**config.mk**
```make
export PLATFORM = ihp-sg13g2
export DESIGN_NAME = wb_pipe_slice
export DESIGN_NICKNAME = d
export VERILOG_FILES = /design/src/rtl/wb_pipe_slice.sv
export SDC_FILE = /design/constraint.sdc
export NUM_CORES = 1
export LEC_CHECK = 0
export BUFFER_PORTS_ARGS = -buffer_cell sg13g2_buf_2
export CELL_PAD_IN_SITES_DETAIL_PLACEMENT = 0
export CELL_PAD_IN_SITES_GLOBAL_PLACEMENT = 1
export CORE_MARGIN = 22
export CORE_UTILIZATION = 45
export DETAILED_ROUTE_END_ITERATION = 16
export PLACE_DENSITY = 0.95
export RECOVER_POWER = 100
export SYNTH_ARGS = -nofsm -noshare
export SYNTH_HDL_FRONTEND = slang
export SYNTH_SLANG_ARGS = --single-unit
export TNS_END_PERCENT = 50
```
**constraint.sdc**
```tcl
create_clock -name clk -period 8.35 [get_ports clk]
set_input_delay 1.67 -clock clk [delete_from_list [all_inputs] [get_ports clk]]
set_output_delay 1.67 -clock clk [all_outputs]
set_load 0.01 [all_outputs]
```
**src/rtl/wb_pipe_slice.sv**
```systemverilog
// ============================================================================
// Module  : wb_pipe_slice
// Brief   : Multi-lane valid/ready pipeline-stage register with 2-entry skid
//           buffer and synchronous flush. Optional perf counters are built
//           when WB_PIPE_SLICE_PERF_EN is defined.
// Revision: 1.0 - initial release
// ============================================================================
`default_nettype none

module wb_pipe_slice #(
  parameter int DATA_W = 32,
  parameter int LANES  = 2,
  parameter int CNT_W  = 32
) (
  input  logic                      clk,
  input  logic                      rst,
  input  logic                      flush,
  input  logic                      in_valid,
  output logic                      in_ready,
  input  logic [LANES-1:0]          in_lane_valid,
  input  logic [LANES*DATA_W-1:0]   in_data,
  output logic                      out_valid,
  input  logic                      out_ready,
  output logic [LANES-1:0]          out_lane_valid,
  output logic [LANES*DATA_W-1:0]   out_data,
  output logic [CNT_W-1:0]          stall_cnt,
  output logic [CNT_W-1:0]          flush_drop_cnt
);

  typedef enum logic [1:0] {
    S_EMPTY = 2'd0,
    S_ONE   = 2'd1,
    S_TWO   = 2'd2
  } state_t;

  state_t                    r_state;
  state_t                    w_state_nxt;
  logic [LANES*DATA_W-1:0]   w_in_masked;
  logic [LANES*DATA_W-1:0]   r_main_data;
  logic [LANES*DATA_W-1:0]   r_skid_data;
  logic [LANES*DATA_W-1:0]   w_main_data_nxt;
  logic [LANES*DATA_W-1:0]   w_skid_data_nxt;
  logic [LANES-1:0]          r_main_lv;
  logic [LANES-1:0]          r_skid_lv;
  logic [LANES-1:0]          w_main_lv_nxt;
  logic [LANES-1:0]          w_skid_lv_nxt;
  logic                      r_in_ready;
  logic                      w_accept;
  logic                      w_drain;

  generate
    for (genvar gi = 0; gi < LANES; gi++) begin : g_lane
      assign w_in_masked[gi*DATA_W +: DATA_W] =
        in_lane_valid[gi] ? in_data[gi*DATA_W +: DATA_W] : '0;
    end
  endgenerate

  assign out_valid      = (r_state != S_EMPTY);
  assign out_data       = r_main_data;
  assign out_lane_valid = r_main_lv;
  assign in_ready       = r_in_ready;
  assign w_accept       = in_valid && r_in_ready;
  assign w_drain        = out_valid && out_ready;

  always_comb begin
    w_state_nxt     = r_state;
    w_main_data_nxt = r_main_data;
    w_main_lv_nxt   = r_main_lv;
    w_skid_data_nxt = r_skid_data;
    w_skid_lv_nxt   = r_skid_lv;
    case (r_state)
      S_EMPTY: begin
        if (w_accept) begin
          w_state_nxt     = S_ONE;
          w_main_data_nxt = w_in_masked;
          w_main_lv_nxt   = in_lane_valid;
        end
      end
      S_ONE: begin
        if (w_accept && w_drain) begin
          w_main_data_nxt = w_in_masked;
          w_main_lv_nxt   = in_lane_valid;
        end else if (w_accept) begin
          w_state_nxt     = S_TWO;
          w_skid_data_nxt = w_in_masked;
          w_skid_lv_nxt   = in_lane_valid;
        end else if (w_drain) begin
          w_state_nxt     = S_EMPTY;
        end
      end
      S_TWO: begin
        // in_ready is low here, so only a drain can move the state
        if (w_drain) begin
          w_state_nxt     = S_ONE;
          w_main_data_nxt = r_skid_data;
          w_main_lv_nxt   = r_skid_lv;
        end
      end
      default: w_state_nxt = S_EMPTY;
    endcase
    if (flush) begin
      w_state_nxt     = S_EMPTY;
      w_main_data_nxt = '0;
      w_main_lv_nxt   = '0;
      w_skid_data_nxt = '0;
      w_skid_lv_nxt   = '0;
    end
  end

  always_ff @(posedge clk or posedge rst) begin
    if (rst) begin
      r_state     <= S_EMPTY;
      r_main_data <= '0;
      r_main_lv   <= '0;
      r_skid_data <= '0;
      r_skid_lv   <= '0;
      r_in_ready  <= 1'b1;
    end else begin
      r_state     <= w_state_nxt;
      r_main_data <= w_main_data_nxt;
      r_main_lv   <= w_main_lv_nxt;
      r_skid_data <= w_skid_data_nxt;
      r_skid_lv   <= w_skid_lv_nxt;
      r_in_ready  <= (w_state_nxt != S_TWO);
    end
  end

`ifdef WB_PIPE_SLICE_PERF_EN
  logic [CNT_W-1:0] r_stall_cnt;
  logic [CNT_W-1:0] r_flush_drop_cnt;
  logic [1:0]       w_held;

  // entries drained in the flush cycle still reach downstream, so they are not drops
  always_comb begin
    w_held = 2'd0;
    case (r_state)
      S_ONE:   w_held = w_drain ? 2'd0 : 2'd1;
      S_TWO:   w_held = w_drain ? 2'd1 : 2'd2;
      default: w_held = 2'd0;
    endcase
  end

  always_ff @(posedge clk or posedge rst) begin
    if (rst) begin
      r_stall_cnt      <= '0;
      r_flush_drop_cnt <= '0;
    end else begin
      if (out_valid && !out_ready)
        r_stall_cnt <= r_stall_cnt + 1'b1;
      if (flush)
        r_flush_drop_cnt <= r_flush_drop_cnt + CNT_W'(w_held);
    end
  end

  assign stall_cnt      = r_stall_cnt;
  assign flush_drop_cnt = r_flush_drop_cnt;
`else
  assign stall_cnt      = '0;
  assign flush_drop_cnt = '0;
`endif

endmodule

`default_nettype wire

```
==> results of run 1 <==
[final timing paths]
check | from | endpoint | cells past startpoint
worst max-delay path | in_valid | r_skid_data[28] | 9
worst min-delay path | r_skid_data[26] | r_skid_data[26] | 2
worst max register to register | in_ready | r_skid_data[28] | 8
worst min register to register | r_skid_data[26] | r_skid_data[26] | 2
max in group asynchronous | rst | out_data[11] | 8
min in group asynchronous | rst | r_skid_data[58] | 2
[worst min-delay path: stages, from the launching register on]
cell,delay (ns)
dfrbpq_1,0.17
nand2_1,0.03
a21oi_1,0.05
[power by group]
group | switching [mW] | total, mW | internal, mW
clock network | 0.233 | 0.803 | 0.569
registers | 0.00773 | 0.916 | 0.908
logic | 0.0684 | 0.114 | 0.0458
[per-stage QoR]
stage	instance area (um2)	instances	power [mW]	hold WS, ns	setup WS [ns]
floorplan	13000	816	1.01	0.277	4.17
global placement	13900	929	1.04	0.285	5.01
detailed placement	13900	929	1.04	0.288	4.95
CTS	15400	985	1.85	0.296	5.32
global route	15300	985	1.89	0.310	4.95
finish	15300	985	1.83	0.292	5.05
[logic make-up (layout without fill, tap and decap cells)]
logic type	after synthesis	in the layout	share of synthesized area (%)
AOI/OAI and AO/OA	136	136	9.83
and+or+nand+nor	275	275	18.2
DFF	135	135	52.6
muxes	66	66	9.53
buffers and inverters	139	308	9.69
other	1	64	0.0577
xor gates and xnor gates	1	1	0.115
[metal layers]
layer   vias up  global-route usage [%]
Metal2     2597                    20.5
Metal4        0                  0.0799
Metal1     3012                       -
Metal3       82                    12.4
Metal5        -                       0
[cell usage in the layout (no fill, tap or decap), drive strengths merged]
cell	netlist	final
nand3	126	126
o21ai	6	6
xnor2	1	1
or3	1	1
tielo	1	64
nor2b	2	2
nand2b	2	2
nand3b	2	2
dfrbpq	135	135
nor2	3	3
and2	1	1
mux2	66	66
nand4	1	1
nor3	2	2
nand2	133	133
inv	7	14
a21oi	129	129
nor4	2	2
a22oi	1	1
buf	132	294
[registers in the layout (all words and copies together) (netlist names)]
| signal | cells |
|---|---|
| out_lane_valid | 2 |
| in_ready | 1 |
| r_skid_lv | 2 |
| r_skid_data | 64 |
| out_data | 64 |
| r_state | 2 |
[layout make-up]
cell class                      instances  area, um2
Clock buffer                           49       1500
Multi-Input combinational cell        478       4710
Timing Repair Buffer                  245       1900
Sequential cell                       135       6610
Inverter                                7       38.1
Fill cell                            1546      12500
Clock inverter                          7       38.1
Tie cell                               64        464
[cells in the mapped netlist]
cell / n / share of area, %
mux2_1: 66 / 9.5
nor2b_1: 1 / 0.072
nor4_1: 1 / 0.087
dfrbpq_1: 135 / 53
a21oi_1: 129 / 9.3
nand4_1: 1 / 0.087
nand3_1: 126 / 9.1
buf_4: 3 / 0.35
buf_8: 10 / 1.9
xnor2_1: 1 / 0.12
buf_1: 99 / 5.7
nor2b_2: 1 / 0.10
tielo: 1 / 0.058
nand2_1: 133 / 7.7
and2_1: 1 / 0.072
or3_1: 1 / 0.10
buf_2: 20 / 1.4
nand3b_1: 2 / 0.20
nor4_2: 1 / 0.17
nand2b_1: 1 / 0.072
inv_1: 7 / 0.30
nor3_1: 2 / 0.14
nand2b_2: 1 / 0.12
nor2_1: 3 / 0.17
a22oi_1: 1 / 0.086
o21ai_1: 6 / 0.43
==> flow_summary.ini, run 1 <==
[status]
outcome = complete, but fails checks
violations = max-fanout violations

[synth]
ys_seq_area_share_pct = 52.6
ys_types = 26
syn_area_um2 = 12600
syn_inst = 753
synth_seq_cells = 135
ys.warnings.count = 1
syn_area_per_cell_um2 = 16.7

[timing]
slew_viol_final = 0
tightest_slew_ns = 0.732
setup_viol = 0
drv_fanout = 1
max_slew_margin_pct = 70.8
fin_crit_ns = 3.30
fin_worst_skew_ns = 0.00572
tns_ns = 0
fmax_ghz = 0.303
hold_viol = 0
rsz0062_at_grt = false
post-route-period-util_pct = 39.5

[route]
ant_nets = 0
wl_metal4_um = 407
drtIter0Drc = 384
first_pass_iters = 4
via_per_inst = 5.78
wl_metal3_um = 11500
drc_errors = 0
wl_per_cell_um = 27.1
highest_layer = Metal4
num_vias = 5691
wl_metal2_um = 14900
drt-total-wl_um = 26700

[cells_and_area]
num_antenna_cells = 0
drive_above_1_share_pct = 11.6
area_growth_pct = 21.4
fin_util_pct = 55.0
fin_nets = 1051

[cts]
clk_latency_ns = 0.37
cts.clk_slew.worst_paths_ns = 0.02
cts_hold_buf = 0
cts-root-buf = buf_8
clk_path_buf_depth = 3
cts_tree = done
cts_buffers = 49
clock_sinks = 135
ctsResizeCount = 0
cts.htree.levels = 5
postCtsSetupBuffers = 0

[power_and_ir_drop]
ir_worst_vdd_v = 0.00141
power_density_nw_per_um2 = 120
p_leak_nw = 866

[floorplanning]
row_count = 44
tap_cells = 0
die_width_um = 211
die-area_um2 = 44600
initial_core_util_pct = 45.2
io_pins = 203
die_y_um = 211
design.core.area_um2 = 27800

[grt]
grt.overflow.total = 0
grt_pass1_wl_um = 41200
grt_max_degree = 17
antenna_found_initial = 0
grt_pass1_vias = 6164
grt_use_total_pct = 8.02

[worst_setup_path]
worst-path-buf-inv = 5
critPathSlowestCell = nor4_1
crit_path_frequent_cell = buf_1
arrival_ns = 3.53
path_cells = buf_1 > nand2b_1 > nor4_1 > buf_1 > buf_1 > buf_1 > buf_1 > nand3_1 > a21oi_1
crit_path_start_kind = input pin
reg2reg_setup_slack_ns = 6.24
cp-end-kind = flop
max_stage_delay_ns = 0.60
path_class = in2reg
cp_top_family = buffers and inverters
worstPathRequired_ns = 8.59
crit_fanout = 8

[placement]
place_hpwl_um = 21000
port_buffers = 138
place_congestion = 0.549

[flow_run]
maxCapViolations = 0

[min_path]
min_path_type = reg2reg
No activity file was read; power rests on OpenSTA's default activity.
==> inputs of run 2 (changes only) <==
Settings changed: CORE_UTILIZATION 45 to 38, PLACE_DENSITY 0.95 to 0.89.
Clock period 8.35 ns to 3 ns, I/O delays scaled along.
==> run 2 against run 1 <==
  * The run still ends with max-fanout violations unresolved
  * First-iteration DRC count is 30% lower
  * Non-clock buffer count is 3 higher
  * Clock-buffer cell count stayed put
  * Sequential share of layout area is 0.072 points lower
  * Core utilization is 7.5 points lower
  * Routed wire length is 3.9% higher
  * Clock power grew to 2.8 times the previous value
  * Design area is 0.17% higher
  * Power grew to 2.8 times the previous value
  * Setup slack worse by 4.1 ns
  * Critical path depth is 1 lower
  * Clock skew is 0.025 ns higher
  * Critical endpoint is now r_skid_data[1]
==> flow_summary.ini, run 2 (synthesis results as in run 1) <==
[grt]
grt_use_total_pct = 7.23
grt.overflow.total = 0
grt_pass1_vias = 6038
grt_pass1_wl_um = 42100
antenna_found_initial = 0
grt_max_degree = 17

[worst_setup_path]
crit_start = in_valid
crit_fanout = 8
worstPathRequired_ns = 3.23
arrival_ns = 2.31
worstReg2RegStart = in_ready
path_class = in2reg
cp-end-kind = flop
crit_path_start_kind = input pin

[cells_and_area]
fin_util_pct = 47.4
layout_commonest_cell = buf_1
area_growth_pct = 21.7
layout_common_cells = buf_1, dfrbpq_1, nand2_1, a21oi_1, nand3_1
drive_above_1_share_pct = 11.7
num_antenna_cells = 0
fin_nets = 1054
instances_no_fill = 988

[cts]
cts.clk_slew.worst_paths_ns = 0.03
ctsResizeCount = 0
cts_hold_buf = 0
cts_tree = done
postCtsSetupBuffers = 0
cts_buffers = 49
cts-root-buf = buf_8
cts.htree.levels = 5
clk_path_buf_depth = 3
clock_sinks = 135
clk_latency_ns = 0.39

[floorplanning]
die_width_um = 226
tap_cells = 0
die-area_um2 = 51000
die_y_um = 226
design.core.area_um2 = 32200
io_pins = 203
row_count = 47
initial_core_util_pct = 39.0

[flow_run]
maxCapViolations = 0

[timing]
holdWs_ns = 0.295
fin_ws_ns = 0.919
rsz0062_at_grt = false
slew_viol_final = 0
hold_viol = 0
fmax_ghz = 0.481
tns_ns = 0
fin_worst_skew_ns = 0.0310
post-route-period-util_pct = 69.4
tightest_slew_ns = 0.860
drv_fanout = 1
fin_crit_ns = 2.08
max_slew_margin_pct = 65.7
setup_viol = 0

[route]
ant_nets = 0
first_pass_iters = 4
via_per_inst = 5.78
wl_per_cell_um = 28.1
drt-total-wl_um = 27800
num_vias = 5706
drtIter0Drc = 270
drc_errors = 0

[placement]
place_congestion = 0.558
pre_cts_ws_ns = 0.936
dp.cells = 932
port_buffers = 138
place_hpwl_um = 22200

[status]
violations = max-fanout violations
outcome = complete, but fails checks

[power_and_ir_drop]
ir_worst_vdd_v = 0.00536
power_density_nw_per_um2 = 334
p_leak_nw = 1140

[min_path]
hp-start = r_skid_data[12]
min_path_type = reg2reg
==> run 2: cell count changes in the layout (fill, tap and decap cells not counted), sizes merged <==
| cell | change |
|---|---|
| buf | +3 |
==> run 2: worst paths after layout <==
path | end | slack, ns | cells past startpoint
setup / recovery | r_skid_data[1] | 0.92 | 8
hold / removal | r_skid_data[12] | 0.29 | 2
setup reg to reg | r_skid_data[1] | 1.03 | 7
hold reg to reg | r_skid_data[12] | 0.29 | 2
max in group asynchronous | out_data[21] | 1.60 | 5
min in group asynchronous | out_data[62] | 0.62 | 2
==> run 2: per-layer routing <==
metal	track usage [%]	wire [um]	vias up
Metal2	18.5	15300	2589
Metal3	11.2	11900	98
Metal4	0	598	2
Metal5	0	9	-
Metal1	-	-	3017
==> run 2: stage by stage <==
step                total power [mW]  cell area [um2]
floorplan                       2.79            13000
global placement                2.89            13900
detailed placement              2.90            13900
CTS                             5.15            15400
global route                    5.27            15300
finish                          5.12            15300
==> run 2: final cells by class <==
type	count	area, um2
timing repair buffer	248	1920
clock inverter	7	38.1
inverter	7	38.1
clock buffer	49	1500
sequential	135	6610
fill	1889	16900
multi-input combinational	478	4710
tie	64	464
==> run 2: worst max-delay path, stage by stage <==
cell	delay (ns)
buf_1	0.07
nand2b_1	0.14
nor4_1	0.69
buf_1	0.31
buf_1	0.15
buf_1	0.16
nand3_1	0.11
a21oi_1	0.08
==> run 2: power by group <==
group	total [mW]	switching [mW]	internal [mW]
Combinational	0.320	0.192	0.128
Sequential	2.55	0.0219	2.53
Clock	2.25	0.659	1.59
Total	5.12	0.873	4.24
==> inputs of run 3 (changes only) <==
Settings changed: CORE_UTILIZATION 38 to 42, PLACE_DENSITY 0.89 to 0.93.
Clock period 3 ns to 2 ns, I/O delays scaled along.
==> run 3 against run 2 <==
  * The flow still finishes with violations (max-fanout violations)
  * Clock skew decreased by 0.025 ns
  * Setup slack got worse by 0.52 ns
  * Highest routed layer is now Metal4
  * Register-to-register slack got worse by 0.63 ns
  * Critical path depth decreased by 2
  * Combinational power increased by 53%
  * Critical endpoint is now r_skid_data[10]
  * Non-clock buffer count increased by 17
  * Core utilization increased by 5.1 points
  * Clock power increased by 49%
  * Sequential share of layout area decreased by 0.39 points
  * Flip-flop and latch count unchanged
  * Power increased by 50%
==> flow_summary.ini, run 3 (synthesis results as in run 1) <==
[cts]
clk_latency_ns = 0.37
clock_sinks = 135
cts.htree.levels = 5
cts_tree = done
cts-root-buf = buf_8
cts.clk_slew.worst_paths_ns = 0.02
ctsResizeCount = 0
postCtsSetupBuffers = 0
cts_buffers = 49
cts_hold_buf = 0
clk_path_buf_depth = 3

[route]
via_per_inst = 5.83
wl_per_cell_um = 28.1
drtIter0Drc = 307
drt-total-wl_um = 28200
wl_metal3_um = 12100
first_pass_iters = 4
highest_layer = Metal4
ant_nets = 0
num_vias = 5862
wl_metal2_um = 15700
wl_metal4_um = 378
drc_errors = 0

[grt]
grt.overflow.total = 0
grt_use_total_pct = 7.91
antenna_found_initial = 0
grt_pass1_wl_um = 43000
grt_pass1_vias = 6105
grt_max_degree = 17

[power_and_ir_drop]
pwr-share-comb_pct = 6.4
ir_worst_vdd_v = 0.00741
p_clk_share_pct = 43.8
power_density_nw_per_um2 = 497
power.switching_mw = 1.31
p_leak_nw = 951
p_sw_share_pct = 17.1
power.internal_mw = 6.36
power_frac_seq_pct = 49.8

[placement]
port_buffers = 138
place_hpwl_um = 22400
place_congestion = 0.551
dp.cells = 949

[timing]
setup_viol = 0
fmax_ghz = 0.626
hold_viol = 0
fin_crit_ns = 1.60
drv_fanout = 1
fin_worst_skew_ns = 0.00584
tns_ns = 0
slew_viol_final = 0
tightest_slew_ns = 0.498
holdWs_ns = 0.208
max_slew_margin_pct = 80.1
post-route-period-util_pct = 79.9
rsz0062_at_grt = false

[cells_and_area]
fin_nets = 1071
regArea_um2 = 6610
multi_input_area_um2 = 4720
nFillCells = 1708
layout_common_cells = buf_1, dfrbpq_1, nand2_1, a21oi_1, nand3_1
layout_commonest_cell = buf_1
drive_above_1_share_pct = 12.2
instances_no_fill = 1005
area_growth_pct = 22.8
num_antenna_cells = 0

[worst_setup_path]
worstPathRequired_ns = 2.23
worstRegToRegCells = 6
arrival_ns = 1.83
path_class = reg2reg
crit_fanout = 8
worstReg2RegStart = r_state[0]
cp-end-kind = flop
crit_path_start_kind = flop
reg2reg_setup_slack_ns = 0.40
r2r_end = r_skid_data[10]

[floorplanning]
tap_cells = 0
design.core.area_um2 = 29400
initial_core_util_pct = 42.8
die-area_um2 = 47100
io_pins = 203
die_y_um = 217
row_count = 45
die_width_um = 217

[flow_run]
maxCapViolations = 0

[status]
violations = max-fanout violations
outcome = complete, but fails checks

[min_path]
hp-start = out_ready
min_path_type = in2reg
holdPathEnd = in_ready
holdPathStages = 2
[run 3: cell count changes in the layout (fill, tap and decap cells not counted)]
cell,change
nand2b_1,-1
buf_1,+11
nand2b_2,+1
buf_2,+6
[run 3: worst max-delay path, cell delays in order, from the launching register on]
cell      delay [ns]
dfrbpq_1        0.21
inv_1           0.07
nor4_1          0.44
buf_1           0.30
buf_1           0.23
nand3_1         0.12
a21oi_1         0.09
[run 3: metrics by stage]
stage | area [um2] | setup WS, ns | util [%] | total power [mW]
after detailed placement | 14100 | 0.356 | 47.8 | 4.36
final | 15400 | 0.402 | 52.5 | 7.68
after global routing | 15400 | 0.257 | 52.5 | 7.90
after floorplan | 13000 | 0.213 | - | 4.18
after CTS | 15600 | 0.573 | 53.1 | 7.73
after global placement | 14100 | 0.401 | 47.8 | 4.35
[run 3: metal layers]
layer	vias to the layer above	global-route usage, %
Metal1	3059	-
Metal2	2715	20.6
Metal3	88	12.0
Metal4	0	0
Metal5	-	0
[run 3: cell type report]
type | instances | share of cell area, %
Sequential cell | 135 | 42.9
Multi-Input combinational cell | 478 | 30.6
Timing Repair Buffer | 265 | 13.3
Clock buffer | 49 | 9.75
Tie cell | 64 | 3.01
Clock inverter | 7 | 0.247
Inverter | 7 | 0.247
[run 3: worst max-delay path by stage]
stage	cells past startpoint	to	start	slack, ns
after floorplan	1	in_ready	rst	0.21
after global placement	7	out_data[24]	in_valid	0.40
after detailed placement	7	out_data[22]	in_valid	0.36
after CTS	6	out_data[20]	r_state[1]	0.57
after global routing	6	r_skid_data[10]	r_state[0]	0.26
final	6	r_skid_data[10]	r_state[0]	0.40
[run 3: power by group through the flow]
stage / Clock (mW) / Combinational (mW) / Sequential [mW]
floorplan: 0 / 0.316 / 3.87
global placement: 0 / 0.497 / 3.85
detailed placement: 0 / 0.505 / 3.85
CTS: 3.40 / 0.507 / 3.83
global route: 3.53 / 0.543 / 3.83
finish: 3.36 / 0.490 / 3.82
